The PDK used here is IHP SG13G2 with a modified .lib file: the timing, capacitance and power values were changed, while the .lef, .gds and wire RC files are unchanged. All results below are for the modified .lib, and differ from what the original PDK gives.

### config.mk
export PLATFORM = ihp-sg13g2
export DESIGN_NAME = ctrl_unit_flat
export DESIGN_NICKNAME = d
export VERILOG_FILES = /design/src/rtl/ctrl_unit_if.sv /design/src/rtl/ctrl_unit.sv /design/src/flat_wrapper.sv
export SDC_FILE = /design/constraint.sdc
export NUM_CORES = 1
export LEC_CHECK = 0
export ABC_CLOCK_PERIOD_IN_PS = 1520
export BUFFER_PORTS_ARGS = -buffer_cell sg13g2_buf_2
export CAP_MARGIN = 10
export CORE_ASPECT_RATIO = 1.75
export CORE_MARGIN = 35
export CORE_UTILIZATION = 45
export DETAILED_ROUTE_END_ITERATION = 16
export GPL_TIMING_DRIVEN = 0
export LIB_FILES = /design/modified/sg13g2_stdcell_typ_1p20V_25C.lib
export PLACE_DENSITY_LB_ADDON = 0.05
export SLEW_MARGIN = 25
export SYNTH_ARGS = -nofsm -noshare
export SYNTH_HDL_FRONTEND = slang
export SYNTH_SLANG_ARGS = --single-unit
### constraint.sdc
create_clock -name Clock -period 1.52 [get_ports Clock]
set_input_delay 0.076 -clock Clock [delete_from_list [all_inputs] [get_ports Clock]]
set_output_delay 0.076 -clock Clock [all_outputs]
set_load 0.01 [all_outputs]
### src/rtl/ctrl_unit_if.sv
// Instruction ROM input and datapath control bus between ctrl_unit (master)
// and the surrounding datapath (slave).
interface ctrl_unit_if;
    logic [15:0] IR_in;
    logic        PC_clr;
    logic        PC_up;
    logic [7:0]  D_addr;
    logic        D_wr;
    logic        RF_s;
    logic [3:0]  RF_W_addr;
    logic        RF_W_en;
    logic [3:0]  RF_Ra_addr;
    logic [3:0]  RF_Rb_addr;
    logic [2:0]  ALU_s0;
    logic        Halt;
    logic        Illegal;
    logic [3:0]  State;

    modport master (
        input  IR_in,
        output PC_clr, PC_up, D_addr, D_wr, RF_s, RF_W_addr, RF_W_en,
               RF_Ra_addr, RF_Rb_addr, ALU_s0, Halt, Illegal, State
    );

    modport slave (
        output IR_in,
        input  PC_clr, PC_up, D_addr, D_wr, RF_s, RF_W_addr, RF_W_en,
               RF_Ra_addr, RF_Rb_addr, ALU_s0, Halt, Illegal, State
    );
endinterface

### src/rtl/ctrl_unit.sv
// Moore instruction-sequencing FSM driving PC, data memory, register file and ALU.
// Define ILLEGAL_TRAP_EN to halt (with Illegal=1) on opcodes 6-15 instead of treating them as NOOP.
module ctrl_unit (
    input  logic        Clock,
    input  logic        Clr,
    ctrl_unit_if.master bus
);
    typedef enum logic [3:0] {
        INIT   = 4'd0,
        FETCH  = 4'd1,
        DECODE = 4'd2,
        LOAD_A = 4'd3,
        LOAD_B = 4'd4,
        STORE  = 4'd5,
        ADD    = 4'd6,
        SUB    = 4'd7,
        NOOP   = 4'd8,
        HALT   = 4'd9
    } state_t;

    typedef struct packed {
        logic       pc_clr;
        logic       pc_up;
        logic [7:0] d_addr;
        logic       d_wr;
        logic       rf_s;
        logic [3:0] w_addr;
        logic       w_en;
        logic [3:0] ra;
        logic [3:0] rb;
        logic [2:0] alu;
        logic       halt;
        logic       illegal;
    } ctl_t;

    state_t      state, state_nx;
    logic [15:0] ir, ir_nx;
    ctl_t        ctl, ctl_nx;

    // Outputs are a pure function of (state, IR); evaluating it on the next
    // state/IR lets them be registered without adding a cycle of lag.
    function automatic ctl_t decode(state_t s, logic [15:0] i);
        ctl_t c;
        c = '0;
        case (s)
            INIT:  c.pc_clr = 1'b1;
            FETCH: c.pc_up  = 1'b1;
            LOAD_A, LOAD_B: begin
                c.d_addr = i[7:0];
                c.rf_s   = 1'b1;
                c.w_addr = i[11:8];
                c.w_en   = (s == LOAD_B);
            end
            STORE: begin
                c.d_addr = i[7:0];
                c.ra     = i[11:8];
                c.d_wr   = 1'b1;
            end
            ADD, SUB: begin
                c.ra     = i[7:4];
                c.rb     = i[3:0];
                c.w_addr = i[11:8];
                c.w_en   = 1'b1;
                c.alu    = (s == ADD) ? 3'd1 : 3'd2;
            end
            HALT: begin
                c.halt = 1'b1;
`ifdef ILLEGAL_TRAP_EN
                c.illegal = (i[15:12] > 4'd5);
`else
                c.illegal = 1'b0;
`endif
            end
            default: c = '0;
        endcase
        return c;
    endfunction

    always_comb begin
        state_nx = INIT;
        ir_nx    = ir;
        case (state)
            INIT:   state_nx = FETCH;
            FETCH: begin
                state_nx = DECODE;
                ir_nx    = bus.IR_in;
            end
            DECODE: begin
                case (ir[15:12])
                    4'd0:    state_nx = LOAD_A;
                    4'd1:    state_nx = STORE;
                    4'd2:    state_nx = ADD;
                    4'd3:    state_nx = SUB;
                    4'd4:    state_nx = NOOP;
                    4'd5:    state_nx = HALT;
`ifdef ILLEGAL_TRAP_EN
                    default: state_nx = HALT;
`else
                    default: state_nx = NOOP;
`endif
                endcase
            end
            LOAD_A: state_nx = LOAD_B;
            LOAD_B, STORE, ADD, SUB, NOOP: state_nx = FETCH;
            HALT:   state_nx = HALT;
            default: state_nx = INIT;
        endcase
        ctl_nx = decode(state_nx, ir_nx);
    end

    always_ff @(posedge Clock) begin
        if (Clr) begin
            state <= INIT;
            ir    <= '0;
            ctl   <= decode(INIT, 16'h0000);
        end else begin
            state <= state_nx;
            ir    <= ir_nx;
            ctl   <= ctl_nx;
        end
    end

    assign bus.PC_clr     = ctl.pc_clr;
    assign bus.PC_up      = ctl.pc_up;
    assign bus.D_addr     = ctl.d_addr;
    assign bus.D_wr       = ctl.d_wr;
    assign bus.RF_s       = ctl.rf_s;
    assign bus.RF_W_addr  = ctl.w_addr;
    assign bus.RF_W_en    = ctl.w_en;
    assign bus.RF_Ra_addr = ctl.ra;
    assign bus.RF_Rb_addr = ctl.rb;
    assign bus.ALU_s0     = ctl.alu;
    assign bus.Halt       = ctl.halt;
    assign bus.Illegal    = ctl.illegal;
    assign bus.State      = state;
endmodule

### src/flat_wrapper.sv
// flat-port wrapper written by rule: the top's interface ports become plain ports
module ctrl_unit_flat 
  (Clock, Clr, bus_IR_in, bus_PC_clr, bus_PC_up, bus_D_addr, bus_D_wr, bus_RF_s, bus_RF_W_addr, bus_RF_W_en, bus_RF_Ra_addr, bus_RF_Rb_addr, bus_ALU_s0, bus_Halt, bus_Illegal, bus_State);
  ctrl_unit_if bus_i ();
  input  logic Clock;
  input  logic Clr;
  input wire logic [$bits(bus_i.IR_in)-1:0] bus_IR_in;
  output wire logic [$bits(bus_i.PC_clr)-1:0] bus_PC_clr;
  output wire logic [$bits(bus_i.PC_up)-1:0] bus_PC_up;
  output wire logic [$bits(bus_i.D_addr)-1:0] bus_D_addr;
  output wire logic [$bits(bus_i.D_wr)-1:0] bus_D_wr;
  output wire logic [$bits(bus_i.RF_s)-1:0] bus_RF_s;
  output wire logic [$bits(bus_i.RF_W_addr)-1:0] bus_RF_W_addr;
  output wire logic [$bits(bus_i.RF_W_en)-1:0] bus_RF_W_en;
  output wire logic [$bits(bus_i.RF_Ra_addr)-1:0] bus_RF_Ra_addr;
  output wire logic [$bits(bus_i.RF_Rb_addr)-1:0] bus_RF_Rb_addr;
  output wire logic [$bits(bus_i.ALU_s0)-1:0] bus_ALU_s0;
  output wire logic [$bits(bus_i.Halt)-1:0] bus_Halt;
  output wire logic [$bits(bus_i.Illegal)-1:0] bus_Illegal;
  output wire logic [$bits(bus_i.State)-1:0] bus_State;
  assign bus_i.IR_in = bus_IR_in;
  assign bus_PC_clr = bus_i.PC_clr;
  assign bus_PC_up = bus_i.PC_up;
  assign bus_D_addr = bus_i.D_addr;
  assign bus_D_wr = bus_i.D_wr;
  assign bus_RF_s = bus_i.RF_s;
  assign bus_RF_W_addr = bus_i.RF_W_addr;
  assign bus_RF_W_en = bus_i.RF_W_en;
  assign bus_RF_Ra_addr = bus_i.RF_Ra_addr;
  assign bus_RF_Rb_addr = bus_i.RF_Rb_addr;
  assign bus_ALU_s0 = bus_i.ALU_s0;
  assign bus_Halt = bus_i.Halt;
  assign bus_Illegal = bus_i.Illegal;
  assign bus_State = bus_i.State;
  ctrl_unit u_core (.Clock(Clock), .Clr(Clr), .bus(bus_i));
endmodule
### ihp-sg13g2_excerpts/config.mk
# Some lines of ihp-sg13g2/config.mk
# The design's config.mk overrides what is set with ?=.
export DONT_USE_CELLS += \
sg13g2_lgcp_1 \
sg13g2_sighold \
sg13g2_slgcp_1 \
sg13g2_dfrbp_2
export CORE_MARGIN ?= 17.5
export PLACE_DENSITY ?= 0.65
export MIN_ROUTING_LAYER    ?= Metal2
export MAX_ROUTING_LAYER    ?= Metal5
### ihp-sg13g2_excerpts/tech.lef
# Some lines of ihp-sg13g2/lef/sg13g2_tech.lef
LAYER Metal1
  TYPE ROUTING ;
  DIRECTION HORIZONTAL ;
  PITCH 0.42 ;
  WIDTH 0.16 ;
END Metal1
LAYER Metal2
  TYPE ROUTING ;
  DIRECTION VERTICAL ;
  PITCH 0.48 ;
  WIDTH 0.20 ;
END Metal2
LAYER Metal3
  TYPE ROUTING ;
  DIRECTION HORIZONTAL ;
  PITCH 0.42 ;
  WIDTH 0.20 ;
END Metal3
LAYER Metal4
  TYPE ROUTING ;
  DIRECTION VERTICAL ;
  PITCH 0.48 ;
  WIDTH 0.20 ;
END Metal4
LAYER Metal5
  TYPE ROUTING ;
  DIRECTION HORIZONTAL ;
  PITCH 0.42 ;
  WIDTH 0.20 ;
END Metal5
# Some lines of ihp-sg13g2/lef/sg13g2_stdcell.lef
SITE CoreSite
  CLASS CORE ;
  SIZE 0.48 BY 3.78 ;
END CoreSite
### ihp-sg13g2_excerpts/setRC.tcl
# Some lines of ihp-sg13g2/setRC.tcl
# kohm/um and pF/um, for estimates until the routed wires are extracted.
set_layer_rc -layer Metal2 -resistance 2.53519E-03 -capacitance 1.69121E-04
set_layer_rc -layer Metal3 -resistance 1.54329E-03 -capacitance 1.82832E-04
set_layer_rc -layer Metal4 -resistance 6.31424E-04 -capacitance 1.66454E-04
set_layer_rc -layer Metal5 -resistance 6.84051E-04 -capacitance 8.57431E-05
set_wire_rc -signal -resistance 2.07259E-03 -capacitance 1.73072E-04
set_wire_rc -clock -resistance 2.48603E-03 -capacitance 1.44812E-04
### ihp-sg13g2_excerpts/modified/cells.lib
/* Modified .lib (not the original IHP SG13G2 values) */
/* Excerpt of the modified library that the flow read. It holds, for a selection of cell families,
   the type with the most total area after synthesis of the first run. Some cells of the worst setup
   path after synthesis of the first run are included. Some of that path's arcs have their delay
   table, with only the index points near the path's slews and loads. Of an arc's conditions, only
   those that set its delay on the path are kept. The other tables are samples, cut to their first
   index points. Everything else is left out. */
/* /design/modified/sg13g2_stdcell_typ_1p20V_25C.lib (modified) */
library (sg13g2_stdcell_typ_1p20V_25C) {
  delay_model : table_lookup;
  capacitive_load_unit (1,pf);
  leakage_power_unit : "1pW";
  time_unit : "1ns";
  voltage_unit : "1V";
  nom_voltage : 1.2;
  power_lut_template (POWER_7x7ds1) {
    variable_1 : input_transition_time;
    variable_2 : total_output_net_capacitance;
  }
  lu_table_template (TIMING_DELAY_7x7ds1) {
    variable_1 : input_net_transition;
    variable_2 : total_output_net_capacitance;
  }
  power_lut_template (passive_POWER_7x1ds1) {
    variable_1 : input_transition_time;
  }
  cell (sg13g2_a21oi_1) {
    area : 9.072;
    cell_leakage_power : 139.662;
    pin (Y) {
      direction : "output";
      function : "!((A1*A2)+B1)";
      timing () {
        related_pin : "A1";
        timing_sense : negative_unate;
        timing_type : combinational;
        cell_rise (TIMING_DELAY_7x7ds1) {
          index_1 ("0.0186, 0.0966");
          index_2 ("0.001, 0.0234, 0.039");
          values ( \
            "0.0511321, 0.194786, 0.292922", \
            "0.0791861, 0.230167, 0.328765" \
          );
        }
      }
      internal_power () {
        related_pin : "B1";
        rise_power (POWER_7x7ds1) {
          index_1 ("0.0186, 0.0966");
          index_2 ("0.001, 0.0234");
          values ( \
            "0.00390246, 0.00468108", \
            "0.00379902, 0.00424802" \
          );
        }
      }
    }
    pin (A1) {
      direction : "input";
      capacitance : 0.00352629;
    }
    pin (A2) {
      direction : "input";
      capacitance : 0.0035679;
    }
    pin (B1) {
      direction : "input";
      capacitance : 0.0033676;
    }
  }
  cell (sg13g2_and2_1) {
    area : 9.072;
    cell_leakage_power : 183.021;
    pin (X) {
      direction : "output";
      function : "(A*B)";
    }
    pin (A) {
      direction : "input";
      capacitance : 0.00264426;
    }
    pin (B) {
      direction : "input";
      capacitance : 0.00263756;
    }
  }
  cell (sg13g2_and2_2) {
    area : 10.8864;
    pin (X) {
      direction : "output";
      function : "(A*B)";
      timing () {
        related_pin : "B";
        timing_sense : positive_unate;
        timing_type : combinational;
        cell_rise (TIMING_DELAY_7x7ds1) {
          index_1 ("0.0186, 0.0966");
          index_2 ("0.001, 0.0468, 0.078");
          values ( \
            "0.145121, 0.275886, 0.349853", \
            "0.201576, 0.333527, 0.407585" \
          );
        }
      }
    }
    pin (A) {
      direction : "input";
      capacitance : 0.00264019;
    }
    pin (B) {
      direction : "input";
      capacitance : 0.00265535;
    }
  }
  cell (sg13g2_buf_1) {
    area : 7.2576;
    cell_leakage_power : 169.888;
    pin (X) {
      direction : "output";
      function : "A";
    }
    pin (A) {
      direction : "input";
      capacitance : 0.00262553;
    }
  }
  cell (sg13g2_buf_8) {
    area : 23.5872;
    pin (X) {
      direction : "output";
      function : "A";
      timing () {
        related_pin : "A";
        timing_sense : positive_unate;
        timing_type : combinational;
        cell_fall (TIMING_DELAY_7x7ds1) {
          index_1 ("0.0966, 0.174, 0.3294");
          index_2 ("0.001, 0.1872");
          values ( \
            "0.134265, 0.223714", \
            "0.167416, 0.259764", \
            "0.215303, 0.314202" \
          );
        }
      }
    }
    pin (A) {
      direction : "input";
      capacitance : 0.0099363;
    }
  }
  cell (sg13g2_dfrbpq_1) {
    area : 48.9888;
    cell_leakage_power : 627.935;
    pin (Q) {
      direction : "output";
      function : "IQ";
      timing () {
        related_pin : "CLK";
        timing_sense : non_unate;
        timing_type : rising_edge;
        cell_rise (TIMING_DELAY_7x7ds1) {
          index_1 ("0.0186, 0.0966");
          index_2 ("0.0234, 0.039");
          values ( \
            "0.261436, 0.312549", \
            "0.306448, 0.357698" \
          );
        }
      }
    }
    pin (CLK) {
      direction : "input";
      capacitance : 0.00396064;
      internal_power () {
        rise_power (passive_POWER_7x1ds1) {
          index_1 ("0.0186, 0.0966, 0.174");
          values ( \
            "0.0219831, 0.0212144, 0.0212669" \
          );
        }
      }
    }
    pin (D) {
      direction : "input";
      capacitance : 0.00203006;
    }
    pin (RESET_B) {
      direction : "input";
      capacitance : 0.00727392;
    }
    ff (IQ,IQN) {
      clear : "RESET_B'";
      clocked_on : "CLK";
      next_state : "D";
    }
  }
  cell (sg13g2_inv_1) {
    area : 5.4432;
    cell_leakage_power : 51.6626;
    pin (Y) {
      direction : "output";
      function : "!(A)";
      timing () {
        related_pin : "A";
        timing_sense : negative_unate;
        timing_type : combinational;
        cell_rise (TIMING_DELAY_7x7ds1) {
          index_1 ("0.0186, 0.0966, 0.174");
          index_2 ("0.001, 0.0234");
          values ( \
            "0.0250889, 0.103574", \
            "0.0485967, 0.155402", \
            "0.0603403, 0.196457" \
          );
        }
      }
    }
    pin (A) {
      direction : "input";
      capacitance : 0.00349829;
    }
  }
  cell (sg13g2_mux2_1) {
    area : 18.144;
    cell_leakage_power : 317.777;
    pin (X) {
      direction : "output";
      function : "(!S*A0)+(S*A1)";
      timing () {
        related_pin : "S";
        timing_sense : negative_unate;
        timing_type : combinational;
        when : "(A0 * !A1)";
        cell_rise (TIMING_DELAY_7x7ds1) {
          index_1 ("0.0186, 0.0966");
          index_2 ("0.001, 0.0234");
          values ( \
            "0.149075, 0.238397", \
            "0.192033, 0.28149" \
          );
        }
      }
    }
    pin (A0) {
      direction : "input";
      capacitance : 0.00305861;
    }
    pin (A1) {
      direction : "input";
      capacitance : 0.00317307;
    }
    pin (S) {
      direction : "input";
      capacitance : 0.00555534;
    }
  }
  cell (sg13g2_nand2_1) {
    area : 7.2576;
    cell_leakage_power : 60.1217;
    pin (Y) {
      direction : "output";
      function : "!(A*B)";
    }
    pin (A) {
      direction : "input";
      capacitance : 0.0031168;
    }
    pin (B) {
      direction : "input";
      capacitance : 0.00321637;
    }
  }
  cell (sg13g2_nand2_2) {
    area : 10.8864;
    pin (Y) {
      direction : "output";
      function : "!(A*B)";
      timing () {
        related_pin : "B";
        timing_sense : negative_unate;
        timing_type : combinational;
        cell_fall (TIMING_DELAY_7x7ds1) {
          index_1 ("0.0966, 0.174, 0.3294");
          index_2 ("0.001, 0.0468");
          values ( \
            "0.094063, 0.279051", \
            "0.115991, 0.330793", \
            "0.143398, 0.415742" \
          );
        }
      }
    }
    pin (A) {
      direction : "input";
      capacitance : 0.00603895;
    }
    pin (B) {
      direction : "input";
      capacitance : 0.00617018;
    }
  }
  cell (sg13g2_nor2b_1) {
    area : 9.072;
    cell_leakage_power : 213.623;
    pin (Y) {
      direction : "output";
      function : "!(A+!B_N)";
      internal_power () {
        related_pin : "B_N";
        rise_power (POWER_7x7ds1) {
          index_1 ("0.0186, 0.0966, 0.174");
          index_2 ("0.001, 0.0234, 0.039");
          values ( \
            "0.00707266, 0.00734378, 0.00732443", \
            "0.00691116, 0.0072582, 0.00741006", \
            "0.0068571, 0.00717585, 0.00718692" \
          );
        }
      }
    }
    pin (A) {
      direction : "input";
      capacitance : 0.00292348;
    }
    pin (B_N) {
      direction : "input";
      capacitance : 0.00226593;
    }
  }
  cell (sg13g2_nor2b_2) {
    area : 12.7008;
    pin (Y) {
      direction : "output";
      function : "!(A+!B_N)";
      timing () {
        related_pin : "B_N";
        timing_sense : positive_unate;
        timing_type : combinational;
        cell_rise (TIMING_DELAY_7x7ds1) {
          index_1 ("0.174, 0.3294");
          index_2 ("0.001, 0.0468, 0.078");
          values ( \
            "0.195725, 0.383869, 0.508135", \
            "0.246876, 0.437227, 0.561545" \
          );
        }
      }
    }
    pin (A) {
      direction : "input";
      capacitance : 0.00567165;
    }
    pin (B_N) {
      direction : "input";
      capacitance : 0.00268047;
    }
  }
  cell (sg13g2_o21ai_1) {
    area : 9.072;
    cell_leakage_power : 121.574;
    pin (Y) {
      direction : "output";
      function : "!((A1+A2)*B1)";
      timing () {
        related_pin : "A1";
        timing_sense : negative_unate;
        timing_type : combinational;
        cell_rise (TIMING_DELAY_7x7ds1) {
          index_1 ("0.0186, 0.0966, 0.174");
          index_2 ("0.001, 0.0234");
          values ( \
            "0.0608258, 0.203501", \
            "0.086767, 0.232989", \
            "0.103634, 0.258226" \
          );
        }
      }
    }
    pin (A1) {
      direction : "input";
      capacitance : 0.0034727;
    }
    pin (A2) {
      direction : "input";
      capacitance : 0.00344082;
    }
    pin (B1) {
      direction : "input";
      capacitance : 0.00330592;
    }
  }
  cell (sg13g2_or2_1) {
    area : 9.072;
    cell_leakage_power : 180.385;
    pin (X) {
      direction : "output";
      function : "(A+B)";
      timing () {
        related_pin : "A";
        timing_sense : positive_unate;
        timing_type : combinational;
        cell_rise (TIMING_DELAY_7x7ds1) {
          index_1 ("0.0186, 0.0966");
          index_2 ("0.001, 0.0234, 0.039");
          values ( \
            "0.0868047, 0.188405, 0.255292", \
            "0.144037, 0.246443, 0.313412" \
          );
        }
      }
    }
    pin (A) {
      direction : "input";
      capacitance : 0.00293781;
    }
    pin (B) {
      direction : "input";
      capacitance : 0.00273357;
    }
  }
  cell (sg13g2_tiehi) {
    area : 7.2576;
    cell_leakage_power : 63.8727;
    pin (L_HI) {
      direction : "output";
      function : "1";
    }
  }
}
(results with the modified .lib)
After elaboration in Yosys (flattened, before gate mapping). Cells that the tools add are included.

Equality and inequality tests: 20. Mux-type cells: 11. Bitwise operators: 2. Reductions and logical operators: 9.

Operator list (number): case mux 4 bit (5 select lines) (2); == test 4 x 3 -> 1 bit (second input constant) (9); == test 4 x 2 -> 1 bit (second input constant) (5); == test 4 x 1 -> 1 bit (second input constant) (3); == test 4 bit (second input constant) (3); logical NOT 4 bit (3); 2-to-1 mux 12 bit (1); case mux 5 bit (2 select lines) (1); case mux 4 bit (2 select lines) (1); OR reduction 2 bit (4); OR reduction 6 bit (1); 2-to-1 mux 1 bit (4); 2-to-1 mux 2 bit (2); OR reduction 3 bit (1); NOT 1 bit (2).

Bits in registers: 50. Input port bits: 18. Output and inout bits: 34. Logic and storage cells: 57.

Logic depth before layout (Yosys ltp). Gate-level depths: netlist of the first run.

Depth in word-level cells: 7. Depth in mapped cells: 6. Gate-level depth less buffers: 5.

Worst setup path before layout of the first run. No wires, ideal clock.

Path kind: reg2reg. From: register u_core.state[0] (netlist: u_core.bus.State[0]). To: register u_core.ctl (netlist bit u_core.bus.D_addr[1]). Setup time: 0.163 ns. Data arrival time: 1.548 ns. Required time: 1.357 ns. Setup slack: -0.191 ns. Cell stages (with the launch flop): 7. Buffers on the path: 1. Clock period less this slack: 1.711 ns. Cell sequence: dfrbpq_1 -> nor2b_2 -> nand2_2 -> buf_8 -> mux2_1 -> and2_2 -> nor2b_1.

Cells in the longest elaborated chain, start to end: 7. Elaborated cells on any way between the ends: 19. Those cells by class: eq/ne: 12; mux: 2; bitwise: 1; reduce/logical: 4.

Ends and longest elaborated chain: start: declaration (RTL line ctrl_unit.sv:36) `state_t state, state_nx;`; start signal: assignment (RTL line ctrl_unit.sv:117) `state <= state_nx;`; == test 4 x 3 -> 1 bit (tied with other cells) (RTL line ctrl_unit.sv:82) `case (state)`; OR reduction 6 bit (no line); case mux 4 bit (5 select lines) (RTL line ctrl_unit.sv:82); == test 4 x 2 -> 1 bit / == test 4 x 3 -> 1 bit (equally long branches) (RTL line ctrl_unit.sv:45) `case (s)`; OR reduction 3 bit (no line); NOT 1 bit (no line); OR reduction 2 bit (no line); end signal: assignment (RTL line ctrl_unit.sv:115) `ctl <= decode(INIT, 16'h0000);`; end signal: assignment (RTL line ctrl_unit.sv:119) `ctl <= ctl_nx;`; end: declaration (RTL line ctrl_unit.sv:38) `ctl_t ctl, ctl_nx;`.

Several ways; a longest one is shown, not always the timed one. A chain may end at the register's enable or synchronous reset.

Worst setup path after layout of the first run.
From: register u_core.state[0] (netlist: u_core.bus.State[0]). To: register u_core.ctl (netlist bit u_core.bus.D_addr[2]).

Same word-level chain as after synthesis.

The excerpt's cells in the synthesized netlist of the first run.
Cells by type: dfrbpq_1 (number 48, total area 2351.5 um^2); nor2b_1 (number 15, total area 136.1 um^2); a21oi_1 (number 14, total area 127.0 um^2); and2_1 (number 13, total area 117.9 um^2); mux2_1 (number 6, total area 108.9 um^2); nand2_1 (number 13, total area 94.3 um^2); o21ai_1 (number 8, total area 72.6 um^2); and2_2 (number 3, total area 32.7 um^2); buf_1 (number 4, total area 29.0 um^2); nor2b_2 (number 2, total area 25.4 um^2); buf_8 (number 1, total area 23.6 um^2); inv_1 (number 4, total area 21.8 um^2); nand2_2 (number 2, total area 21.8 um^2); or2_1 (number 2, total area 18.1 um^2); tiehi (number 1, total area 7.3 um^2); types not in the excerpt (15) (number 41, total area 451.7 um^2); total (number 177, total area 3639.6 um^2).

Worst setup path after synthesis of the first run, arc by arc. No wires, ideal clock.

Path kind: reg2reg. Launch clock arrival: 0.0000 ns.

Arcs: dfrbpq_1 (pins CLK->Q, edge in and out rise->rise, slew at the input 0.0000 ns, load capacitance 0.0383 pF, cell delay 0.2994 ns); nor2b_2 (pins B_N->Y, edge in and out rise->rise, slew at the input 0.1920 ns, load capacitance 0.0165 pF, cell delay 0.2656 ns); nand2_2 (pins B->Y, edge in and out rise->fall, slew at the input 0.1473 ns, load capacitance 0.0399 pF, cell delay 0.2821 ns); buf_8 (pins A->X, edge in and out fall->fall, slew at the input 0.2408 ns, load capacitance 0.0454 pF, cell delay 0.2107 ns); mux2_1 (pins S->X, edge in and out fall->rise, slew at the input 0.0551 ns, load capacitance 0.0050 pF, cell delay 0.1852 ns); and2_2 (pins B->X, edge in and out rise->rise, slew at the input 0.0512 ns, load capacitance 0.0043 pF, cell delay 0.1782 ns); nor2b_1 (pins B_N->Y, edge in and out rise->rise, slew at the input 0.0509 ns, load capacitance 0.0020 pF, cell delay 0.1266 ns).

Data arrival time: 1.5478 ns. Required time: 1.3566 ns. Setup slack: -0.1912 ns.

(results with the modified .lib)
==> results.md, run 1 <==
* Status: finished with violations
* Failing checks: setup timing
* DRT antenna net count at 0
* Final Max Slew Viols at 0
* Fillers at 400
* Net Sw Frac at 13.5%
* Clk Latency, worst-skew pair at between 300 and 400 ps
* Post-DP HPWL at around 6000 um
* Initial drt markers at 76
* Share of layout cells above drive strength 1 at 33.8%
* Crit path kind: reg -> reg
* Metal3 global-route usage at 6.21%
* Gate power share at ~20%
* RSZ-0062 raised after global routing: true
* PwrDens at 1130 mW/mm^2
* Synthesized netlist cell count at 177
* CP Buf/Inv Count at 3
* Row count at 30
* Area of the multi-input gates at 0.00124 mm^2
* 1st-pass router iterations at 4
* WL final at roughly 8100 um
* Sequential cell area fraction in the yosys report at 64.6%
* Crit Path Max Fanout at 2
* Die area at 0.0261 mm^2
* R2r endpoint: u_core.bus.D_addr[2]
* Syn avg cell area at 20.6 um^2
* Post-layout nets at 338
* Tap cells at 0
* Die Ht at 189 um
* Worst min path class: in -> reg
* Register area at ~0.0024 mm^2
* FF-to-FF setup slack at -150 ps
* CP top delay family: simple AND/OR/NAND/NOR gates
* Most common cell after layout, fill and taps aside: buf_2
* Peak Freq at between 500 and 600 MHz
* Most Used Layer, Global Route: Metal2
* Most frequent cells in the layout: buf_2, tiehi, dfrbpq_1, buf_1, buf_4
* IO Count at 52
* Max-Slew Margin vs Limit at 89.6%
* Simple-Gate Fraction of Synth Area at 20.6%
* Ant. Diodes at 0
* Largest net degree at the start of global routing at 9
* Synthesized area at 0.00364 mm^2
* Layout area overhead at 40.8%
* Routability cong. at 0.517
* Compound-Gate Fraction of Synth Area at 6.18%
* Total CTS buffers at 9
* CTS Sinks at 48
* Yosys warning total at 1
* Crit path top cell by count: buf_8
* Initial antenna violation count at 0
* CP Data Required Time at 1720 ps
* Vias in the first global route at 1596
* Multiplexer fraction of the synthesized cell area at 5.73%
* Worst vdd ir at 12900 uV
* Setup crit start: u_core.bus.State[0]
* CTS tree: built
* First-pass GRT wire length at 11700 um
* Clk network pwr share at between 10% and 20%
* Via count at 1575
* Initial Util at 47.4%
* Routing usage on Metal2 at 11.4%
* R2R cell count at 8
* Final Cell Area at 0.00513 mm^2
* Setup crit end: u_core.bus.D_addr[2]
* Sequential share of power at 65.2%
* Clock buffer depth at 2
* Switching power total at between 0.7 and 0.8 mW
* Place WS at -878 ps
* Final Setup Violations at 20
* FF-to-FF Start: u_core.bus.State[0]
* Final Hold Vio Count at 0
* Worst Slack Setup Final at -150 ps
* Via density at 4.85
* Max-fanout violation count at 0
* P_leak at between 200 and 250 nW
* Post-DP Area at 0.00449 mm^2
* Flops & latches, synth at 48
* Die Span X at ~140 um
* Clock skew at 8.93 ps
* Post-route clock period utilization at 110%
* Clk root buf: buf_4
* Setup crit start kind: flip-flop
* Total global routing overflow at 0
* Pint at 5.00 mW
* MaxCap Viol Count at 0
* Metal4 Usage GRT at 0%
* Clock-pin slew on the worst setup and hold paths at 70 ps
* Main combinational cell family by area after synthesis: simple AND/OR/NAND/NOR gates
* DRC at 0
* Worst-Margin Slew at between 200 and 300 ps
* Crit end category: flip-flop
* Per-cell routed wire length at 24.9 um
* XOR/XNOR Fraction of Synth Area at 0%
* Critical path's largest stage delay at 260 ps
* Tmin final at 1670 ps
* PortBufs at 49
* All-Layer GR Usage at 4.26%
* WP depth at 8
* Core area at approximately 0.0077 mm^2
* CP max-delay cell: dfrbpq_2
* Post-synthesis cell type count at 30
* CP Cell Sequence: buf_8 > nor2b_2 > nand2_2 > buf_8 > buf_8 > mux2_1 > and2_2 > nor2b_1
* H-Tree Depth at 3
* Arrival time worst endpoint at ~1900 ps
## power by group through the flow
stage                     Sequential (mW)  Clock, mW  Combinational [mW]
after floorplan                      3.85          0               0.523
after global placement               3.84          0               0.742
after detailed placement             3.83          0               0.783
after CTS                            3.76      0.874                1.07
after global routing                 3.76      0.929                1.22
final                                3.77      0.857                1.15
## layer usage
layer | vias up | share of wire [%] | routed length, um
Metal5 | - | 0 | 0
Metal4 | 0 | 3.2 | 257
Metal3 | 40 | 41 | 3330
Metal2 | 658 | 56 | 4490
Metal1 | 877 | - | -
## through the flow
stage	utilization (%)	std cells	total power, mW	TNS (ps)	hold WS (ps)
floorplan	-	225	4.37	-329	150
global placement	57.8	274	4.59	-7640	321
detailed placement	58.5	282	4.61	-17270	327
CTS	65.2	319	5.70	-1340	12.5
global route	66.8	325	5.91	-4070	21.1
finish	66.8	325	5.77	-1450	61.4
## worst min-delay path by stage
stage                  start                 endpoint  slack, ps  cells past startpoint
2_1_floorplan            Clr            u_core.ir[11]        150                      1
3_3_place_gp   bus_IR_in[15]            u_core.ir[15]        320                      3
3_5_place_dp   bus_IR_in[13]            u_core.ir[13]        330                      3
4_1_cts        bus_IR_in[11]  u_core.bus.RF_W_addr[3]         10                      3
5_1_grt        bus_IR_in[11]            u_core.ir[11]         20                      3
6_report       bus_IR_in[11]            u_core.ir[11]         60                      3
## cell usage after synthesis
cell,n,area share (%)
nor4_1,3,0.90
or2_1,2,0.50
nor2b_1,15,3.7
or3_1,1,0.35
nor2_1,8,1.6
nor3_1,5,1.2
buf_1,4,0.80
o21ai_1,8,2.0
nor2_2,1,0.30
buf_4,1,0.40
a21oi_1,14,3.5
mux2_1,6,3.0
and2_2,3,0.90
tiehi,1,0.20
nand2_1,13,2.6
a221oi_1,1,0.40
nand2b_1,7,1.7
and3_1,1,0.35
a22oi_1,1,0.30
nor4_2,1,0.60
tielo,1,0.20
and2_1,13,3.2
mux2_2,5,2.7
nand4_1,1,0.30
inv_1,4,0.60
nor2b_2,2,0.70
nand2_2,2,0.60
nand3_1,4,1.0
buf_8,1,0.65
dfrbpq_1,48,65
## logic make-up after synthesis
logic type,after synthesis
AND/OR/NAND/NOR,82
buffers and inverters,10
flip-flops,48
other,2
multiplexers,11
AO/OA/AOI/OAI,24
## cell type report
| class | count | area share, % |
|---|---|---|
| buffer | 6 | 1.31 |
| clock buffer | 16 | 3.54 |
| inverter | 4 | 0.425 |
| multi-input combinational | 117 | 24.2 |
| sequential | 48 | 46.1 |
| tie | 50 | 7.08 |
| timing repair buffer | 84 | 17.3 |
## sequential cells by signal, indices dropped and copies added, names as in the netlist
| signal | flops |
|---|---|
| u_core.bus.ALU_s0 | 2 |
| u_core.bus.D_addr | 8 |
| u_core.bus.D_wr | 1 |
| u_core.bus.Halt | 1 |
| u_core.bus.PC_clr | 1 |
| u_core.bus.PC_up | 1 |
| u_core.bus.RF_Ra_addr | 4 |
| u_core.bus.RF_Rb_addr | 4 |
| u_core.bus.RF_W_addr | 4 |
| u_core.bus.RF_W_en | 1 |
| u_core.bus.RF_s | 1 |
| u_core.bus.State | 4 |
| u_core.ir | 16 |
## repair_timing
| action | in CTS | in global routing |
|---|---|---|
| endpoints found under the setup margin | 39 | 35 |
| pin swaps | 6 | 9 |
| hold buffers | 5 | 0 |
| endpoints found under the hold margin | 7 | 0 |
| setup buffers | 16 | 6 |
| resized for setup | 22 | 18 |
## worst register-to-register path, stage delays in order, from the launching register on
cell and delay, ps:
dfrbpq_2 260, buf_8 110, nor2b_2 160, nand2_2 190, buf_8 180, buf_8 110
mux2_1 180, and2_2 200, nor2b_1 150
No activity file was read; power rests on OpenSTA's default activity.
==> inputs of run 2 (changes only) <==
--- a/config.mk
+++ b/config.mk
@@ -5,9 +5,9 @@
 export SDC_FILE = /design/constraint.sdc
 export NUM_CORES = 1
 export LEC_CHECK = 0
-export ABC_CLOCK_PERIOD_IN_PS = 1520
+export ABC_CLOCK_PERIOD_IN_PS = 1650
 export BUFFER_PORTS_ARGS = -buffer_cell sg13g2_buf_2
-export CAP_MARGIN = 10
+export CAP_MARGIN = 25
 export CORE_ASPECT_RATIO = 1.75
 export CORE_MARGIN = 35
 export CORE_UTILIZATION = 45
==> constraint.sdc (replaced) <==
create_clock -name Clock -period 1.65 [get_ports Clock]
set_input_delay 0.0825 -clock Clock [delete_from_list [all_inputs] [get_ports Clock]]
set_output_delay 0.0825 -clock Clock [all_outputs]
set_load 0.01 [all_outputs]
(results with the modified .lib)
==> run 2 against run 1 <==
  * The flow now finishes without violations
  * Register-to-register slack gained 150 ps
  * Maximum frequency grew 1.5%
  * Sequential share of layout area is essentially flat
  * Global-route usage is essentially flat
  * Cell area shrank 0.11%
  * Count of clock-buffer cells in the layout is the same
  * Critical path type unchanged
  * Critical endpoint is now u_core.bus.RF_Ra_addr[3]
  * Largest power group unchanged
==> results.md, run 2 (same netlist as run 1, synthesis figures left out) <==
* Die area at 0.0261 mm^2 (unchanged)
* Post-DP HPWL at 6000 um (was 6020 um)
* Final Hold Vio Count at 0 (unchanged)
* PwrDens at 1040 mW/mm^2 (was 1130 mW/mm^2)
* Fin cells at 327 (was 325)
* Crit Path Max Fanout at 6 (was 2)
* Core area at 0.00767 mm^2 (unchanged)
* CTS tree: built (unchanged)
* DRT antenna net count at 0 (unchanged)
* Row count at 30 (unchanged)
* Share of layout cells above drive strength 1 at 30.6% (was 33.8%)
* CP Data Required Time at 1850 ps (was 1720 ps)
* Max-Slew Margin vs Limit at 89.3% (was 89.6%)
* IO Count at 52 (unchanged)
* Post-layout nets at 340 (was 338)
* Total global routing overflow at 0 (unchanged)
* Crit path kind: reg -> reg (unchanged)
* MaxCap Viol Count at 0 (unchanged)
* Die Ht at 189 um (unchanged)
* Sequential share of power at 65.3% (was 65.2%)
* Routability cong. at 0.516 (was 0.517)
* Switching power total at 0.708 mW (was 0.777 mW)
* Crit end category: flip-flop (unchanged)
* Final Max Slew Viols at 0 (unchanged)
* Largest net degree at the start of global routing at 9 (unchanged)
* Max reg flops at 16 (unchanged)
* P_leak at 225 nW (was 222 nW)
* Clk network pwr share at 14.9% (was 14.8%)
* Peak Freq at 608 MHz (was 599 MHz)
* 1st-pass router iterations at 4 (unchanged)
* Most common cell after layout, fill and taps aside: buf_2 (unchanged)
* DRC at 0 (unchanged)
* WL final at 7960 um (was 8080 um)
* Initial antenna violation count at 0 (unchanged)
* H-Tree Depth at 3 (unchanged)
* Setup crit start kind: flip-flop (unchanged)
* Most frequent cells in the layout: buf_2, tiehi, dfrbpq_1, buf_1, nor2b_1 (was buf_2, tiehi, dfrbpq_1, buf_1, buf_4)
* Clk Latency, worst-skew pair at 350 ps (about the same)
* Layout area overhead at 40.7% (was 40.8%)
* Worst Slack Setup Final at 4.49 ps (was -150 ps)
* Worst-Margin Slew at 268 ps (was 262 ps)
* Clock buffer depth at 2 (unchanged)
* Gate power share at 19.8% (was 19.9%)
* TNS Setup at 0 ps (was -1450 ps)
* Die Span X at 138 um (unchanged)
* Status: complete, no violations (was finished with violations)
* Place WS at -737 ps (was -878 ps)
* PortBufs at 49 (unchanged)
* Worst min path class: in -> reg (unchanged)
* Tot Pwr at 5.31 mW (was 5.77 mW)
* Worst vdd ir at 9800 uV (was 12900 uV)
* Arrival time worst endpoint at 1840 ps (was 1870 ps)
* Per-cell routed wire length at 24.3 um (was 24.9 um)
* Cells after DPL at 282 (unchanged)
* Initial Util at 47.4% (unchanged)
* Clock-pin slew on the worst setup and hold paths at 70 ps (about the same)
* Tap cells at 0 (unchanged)
* Clock skew at 6.36 ps (was 8.93 ps)
* CTS Sinks at 48 (unchanged)
* Vias in the first global route at 1651 (was 1596)
* Via density at 4.93 (was 4.85)
* Max-fanout violation count at 0 (unchanged)
* Fillers at 388 (was 400)
* Net Sw Frac at 13.3% (was 13.5%)
* Ant. Diodes at 0 (unchanged)
* Post-route clock period utilization at 99.7% (was 110%)
* Most flops, register: u_core.ir (unchanged)
* Final Setup Violations at 0 (was 20)
* Tmin final at 1650 ps (was 1670 ps)
* Initial drt markers at 79 (was 76)
* Via count at 1611 (was 1575)
* First-pass GRT wire length at 11900 um (was 11700 um)
* Total CTS buffers at 9 (unchanged)
* Clk root buf: buf_4 (unchanged)
* Pint at 4.60 mW (was 5.00 mW)
* RSZ-0062 raised after global routing: true (unchanged)
* All-Layer GR Usage at 4.30% (was 4.26%)
* Post-DP Area at 0.00449 mm^2 (unchanged)
* Final Cell Area at 0.00512 mm^2 (was 0.00513 mm^2)
run 2: routing by layer:
metal	vias to the layer above	GRT usage, %	wire length [um]
Metal4	0	0	378
Metal1	878	-	-
Metal3	62	6.32	3270
Metal2	671	11.4	4320
Metal5	-	0	0
run 2: worst max-delay path: stages (launching register included):
cell and delay, ps:
dfrbpq_2 270, buf_8 130, nor2b_2 120, buf_1 210, nand3_1 230, a21oi_1 170
nand4_1 250, o21ai_1 130
run 2: area by class of cell:
cell class	count	area, um^2	area share, %
multi-input combinational	117	1230	24.0
buffer	5	59.9	1.17
clock buffer	16	181	3.54
timing repair buffer	87	905	17.7
sequential	48	2360	46.1
inverter	4	21.8	0.425
tie	50	363	7.09
run 2: through the flow:
| step | util, % | hold WS (ps) |
|---|---|---|
| finish | 66.7 | 115 |
| global route | 66.7 | 79.6 |
| detailed placement | 58.5 | 332 |
| CTS | 65.5 | 32.2 |
| global placement | 57.8 | 327 |
| floorplan | - | 156 |
run 2: power groups by stage:
stage	combinational, mW	sequential, mW	clock (mW)
2_1_floorplan	0.481	3.54	0
6_report	1.05	3.47	0.789
3_5_place_dp	0.721	3.53	0
4_1_cts	1.01	3.46	0.808
3_3_place_gp	0.682	3.54	0
5_1_grt	1.12	3.47	0.853
run 2: timing repair:
item / in CTS / in global routing
endpoints found under the hold margin: 7 / 0
endpoints found under the setup margin: 39 / 23
setup buffers: 18 / 10
hold buffers: 5 / 0
cloned: 0 / 0
resized for setup: 22 / 14
pin swaps: 6 / 14
run 2: path summary, 6_finish.rpt:
check	slack [ps]	startpoint	cells past startpoint	endpoint
min	110	bus_IR_in[3]	3	u_core.bus.RF_Rb_addr[3]
min reg2reg	370	u_core.bus.State[2]	1	u_core.bus.Halt
max reg2reg	4	u_core.bus.State[3]	7	u_core.bus.RF_Ra_addr[3]
max	4	u_core.bus.State[3]	7	u_core.bus.RF_Ra_addr[3]
==> inputs of run 3 (changes only) <==
--- a/config.mk
+++ b/config.mk
@@ -6,12 +6,12 @@
 export NUM_CORES = 1
 export LEC_CHECK = 0
 export ABC_CLOCK_PERIOD_IN_PS = 1650
-export BUFFER_PORTS_ARGS = -buffer_cell sg13g2_buf_2
 export CAP_MARGIN = 25
 export CORE_ASPECT_RATIO = 1.75
 export CORE_MARGIN = 35
 export CORE_UTILIZATION = 45
 export DETAILED_ROUTE_END_ITERATION = 16
+export DONT_BUFFER_PORTS = 1
 export GPL_TIMING_DRIVEN = 0
 export LIB_FILES = /design/modified/sg13g2_stdcell_typ_1p20V_25C.lib
 export PLACE_DENSITY_LB_ADDON = 0.05
(results with the modified .lib)
==> run 3 against run 2 <==
  * The flow now finishes with violations (setup timing)
  * Global-route usage shrank 0.11 points
  * Count of clock-buffer cells in the layout is the same
  * Maximum frequency shrank 6.7%
  * Clock skew grew 5.5 ps
  * Utilization shrank 4.3 points
  * Cell area shrank 6.4%
  * Sequential power is essentially flat
  * Critical path depth grew 1
  * Hold slack lost 78 ps
  * Largest power group unchanged
==> results.md, run 3 (same netlist as run 1, synthesis figures left out) <==
* CTS tree: built (unchanged)
* Via density at 5.16 (was 4.93)
* Area of the multi-input gates at 0.00126 mm^2 (was 0.00123 mm^2)
* Die Span X at 138 um (unchanged)
* DRT antenna net count at 0 (unchanged)
* Initial Util at 47.4% (unchanged)
* Max-Slew Margin vs Limit at 87.5% (was 89.3%)
* Register area at 0.00236 mm^2 (about the same)
* Post-DP HPWL at 6050 um (was 6000 um)
* Worst-Margin Slew at 312 ps (was 268 ps)
* Die Ht at 189 um (unchanged)
* Failing checks: setup timing
* Tap cells at 0 (unchanged)
* Core area at 0.00767 mm^2 (unchanged)
* Max-fanout violation count at 0 (unchanged)
* Most frequent cells in the layout: tiehi, dfrbpq_1, buf_1, a21oi_1, and2_1 (was buf_2, tiehi, dfrbpq_1, buf_1, nor2b_1)
* Per-cell routed wire length at 28.1 um (was 24.3 um)
* WL final at 8000 um (was 7960 um)
* Layout area overhead at 31.6% (was 40.7%)
* Row count at 30 (unchanged)
* Arrival time worst endpoint at 1960 ps (was 1840 ps)
* Initial drt markers at 98 (was 79)
* First-pass GRT wire length at 11400 um (was 11900 um)
* Place WS at -842 ps (was -737 ps)
* Final Max Slew Viols at 0 (unchanged)
* Crit end category: flip-flop (unchanged)
* PwrDens at 1090 mW/mm^2 (was 1040 mW/mm^2)
* Worst vdd ir at 10100 uV (was 9800 uV)
* DRC at 0 (unchanged)
* IO Count at 52 (unchanged)
* Worst min path class: in -> reg (unchanged)
* CP top delay family: simple AND/OR/NAND/NOR gates (unchanged)
* Crit Path Max Fanout at 5 (was 6)
* Most common cell after layout, fill and taps aside: tiehi (was buf_2)
* CTS Sinks at 48 (unchanged)
* Peak Freq at 567 MHz (was 608 MHz)
* Ant. Diodes at 0 (unchanged)
* Clk root buf: buf_4 (unchanged)
* Max reg flops at 16 (unchanged)
* CP Data Required Time at 1850 ps (about the same)
* CP max-delay cell: nor4_2 (was dfrbpq_2)
* Worst Slack Setup Final at -114 ps (was 4.49 ps)
* 1st-pass router iterations at 4 (unchanged)
* CP Cell Sequence: buf_8 > buf_16 > nor4_2 > buf_2 > nand3_1 > nor2_2 > nand2_2 > o21ai_1 (was buf_8 > nor2b_2 > buf_1 > nand3_1 > a21oi_1 > nand4_1 > o21ai_1)
* H-Tree Depth at 3 (unchanged)
* Setup crit start kind: flip-flop (unchanged)
* Total CTS buffers at 9 (unchanged)
* All-Layer GR Usage at 4.19% (was 4.30%)
* Clock skew at 11.8 ps (was 6.36 ps)
* Fillers at 396 (was 388)
* Largest net degree at the start of global routing at 10 (was 9)
* FF-to-FF Start: u_core.bus.State[3] (unchanged)
* Hold WS at 37.0 ps (was 115 ps)
* Final Setup Violations at 20 (was 0)
* Post-route clock period utilization at 107% (was 99.7%)
* Clk Latency, worst-skew pair at 350 ps (about the same)
* Clock-pin slew on the worst setup and hold paths at 70 ps (about the same)
* CP Buf/Inv Count at 3 (was 2)
* RSZ-0062 raised after global routing: true (unchanged)
* MaxCap Viol Count at 0 (unchanged)
* Tmin final at 1760 ps (was 1650 ps)
* Status: finished with violations (was complete, no violations)
* Most flops, register: u_core.ir (unchanged)
* Total global routing overflow at 0 (unchanged)
* Die area at 0.0261 mm^2 (unchanged)
* PortBufs at 0 (was 49)
* Crit path kind: reg -> reg (unchanged)
* Critical path's largest stage delay at 270 ps (about the same)
* Hold path startpoint: bus_IR_in[2] (was bus_IR_in[3])
* Setup crit start: u_core.bus.State[3] (unchanged)
* Share of layout cells above drive strength 1 at 21.4% (was 30.6%)
* Post-layout nets at 298 (was 340)
* Clock buffer depth at 2 (unchanged)
* Initial antenna violation count at 0 (unchanged)
* Final Hold Vio Count at 0 (unchanged)
* Vias in the first global route at 1431 (was 1651)
* Routability cong. at 0.518 (was 0.516)
* Via count at 1471 (was 1611)
* P_leak at 240 nW (was 225 nW)
-- run 3: where the power goes --
part           switching, mW  total, mW  internal, mW
combinational          0.334      0.949         0.615
sequential            0.0713       3.50          3.43
clock                  0.309      0.789         0.480
-- run 3: area by class of cell --
| class | count | share of cell area, % |
|---|---|---|
| buffer | 5 | 1.25 |
| multi-input combinational | 117 | 26.4 |
| clock buffer | 16 | 3.79 |
| sequential | 48 | 49.2 |
| timing repair buffer | 45 | 11.2 |
| tie | 50 | 7.58 |
| inverter | 4 | 0.492 |
-- run 3: layer usage --
layer	wire length [um]	track usage [%]	share of wire, %
Metal2	4520	11.5	57
Metal4	244	0	3.1
Metal3	3230	5.89	40
Metal5	0	0	0
-- run 3: stage by stage --
stage	util [%]	TNS [ps]	std cells	cell area, um^2	total power, mW
5_1_grt	62.4	-4140	285	4790	5.35
3_5_place_dp	52.6	-18180	232	4040	4.16
4_1_cts	60.4	-631	273	4640	5.14
3_3_place_gp	52.0	-4680	225	3990	4.13
6_report	62.4	-1110	285	4790	5.24
2_1_floorplan	-	0	225	3990	4.02
-- run 3: path summary, 6_finish.rpt --
check	cells past startpoint	slack, ps	to
min	2	40	u_core.bus.RF_Rb_addr[2]
max	8	-110	u_core.bus.RF_Ra_addr[1]
max reg2reg	8	-110	u_core.bus.RF_Ra_addr[1]
min reg2reg	2	420	u_core.bus.RF_W_addr[3]
-- run 3: timing repair --
action / in CTS / in global routing
endpoints found under the setup margin: 42 / 31
hold buffers: 6 / 0
gates resized for setup: 28 / 19
setup buffers: 20 / 13
hold endpoints to repair: 19 / 0
gates cloned: 0 / 0
pin swaps: 14 / 7
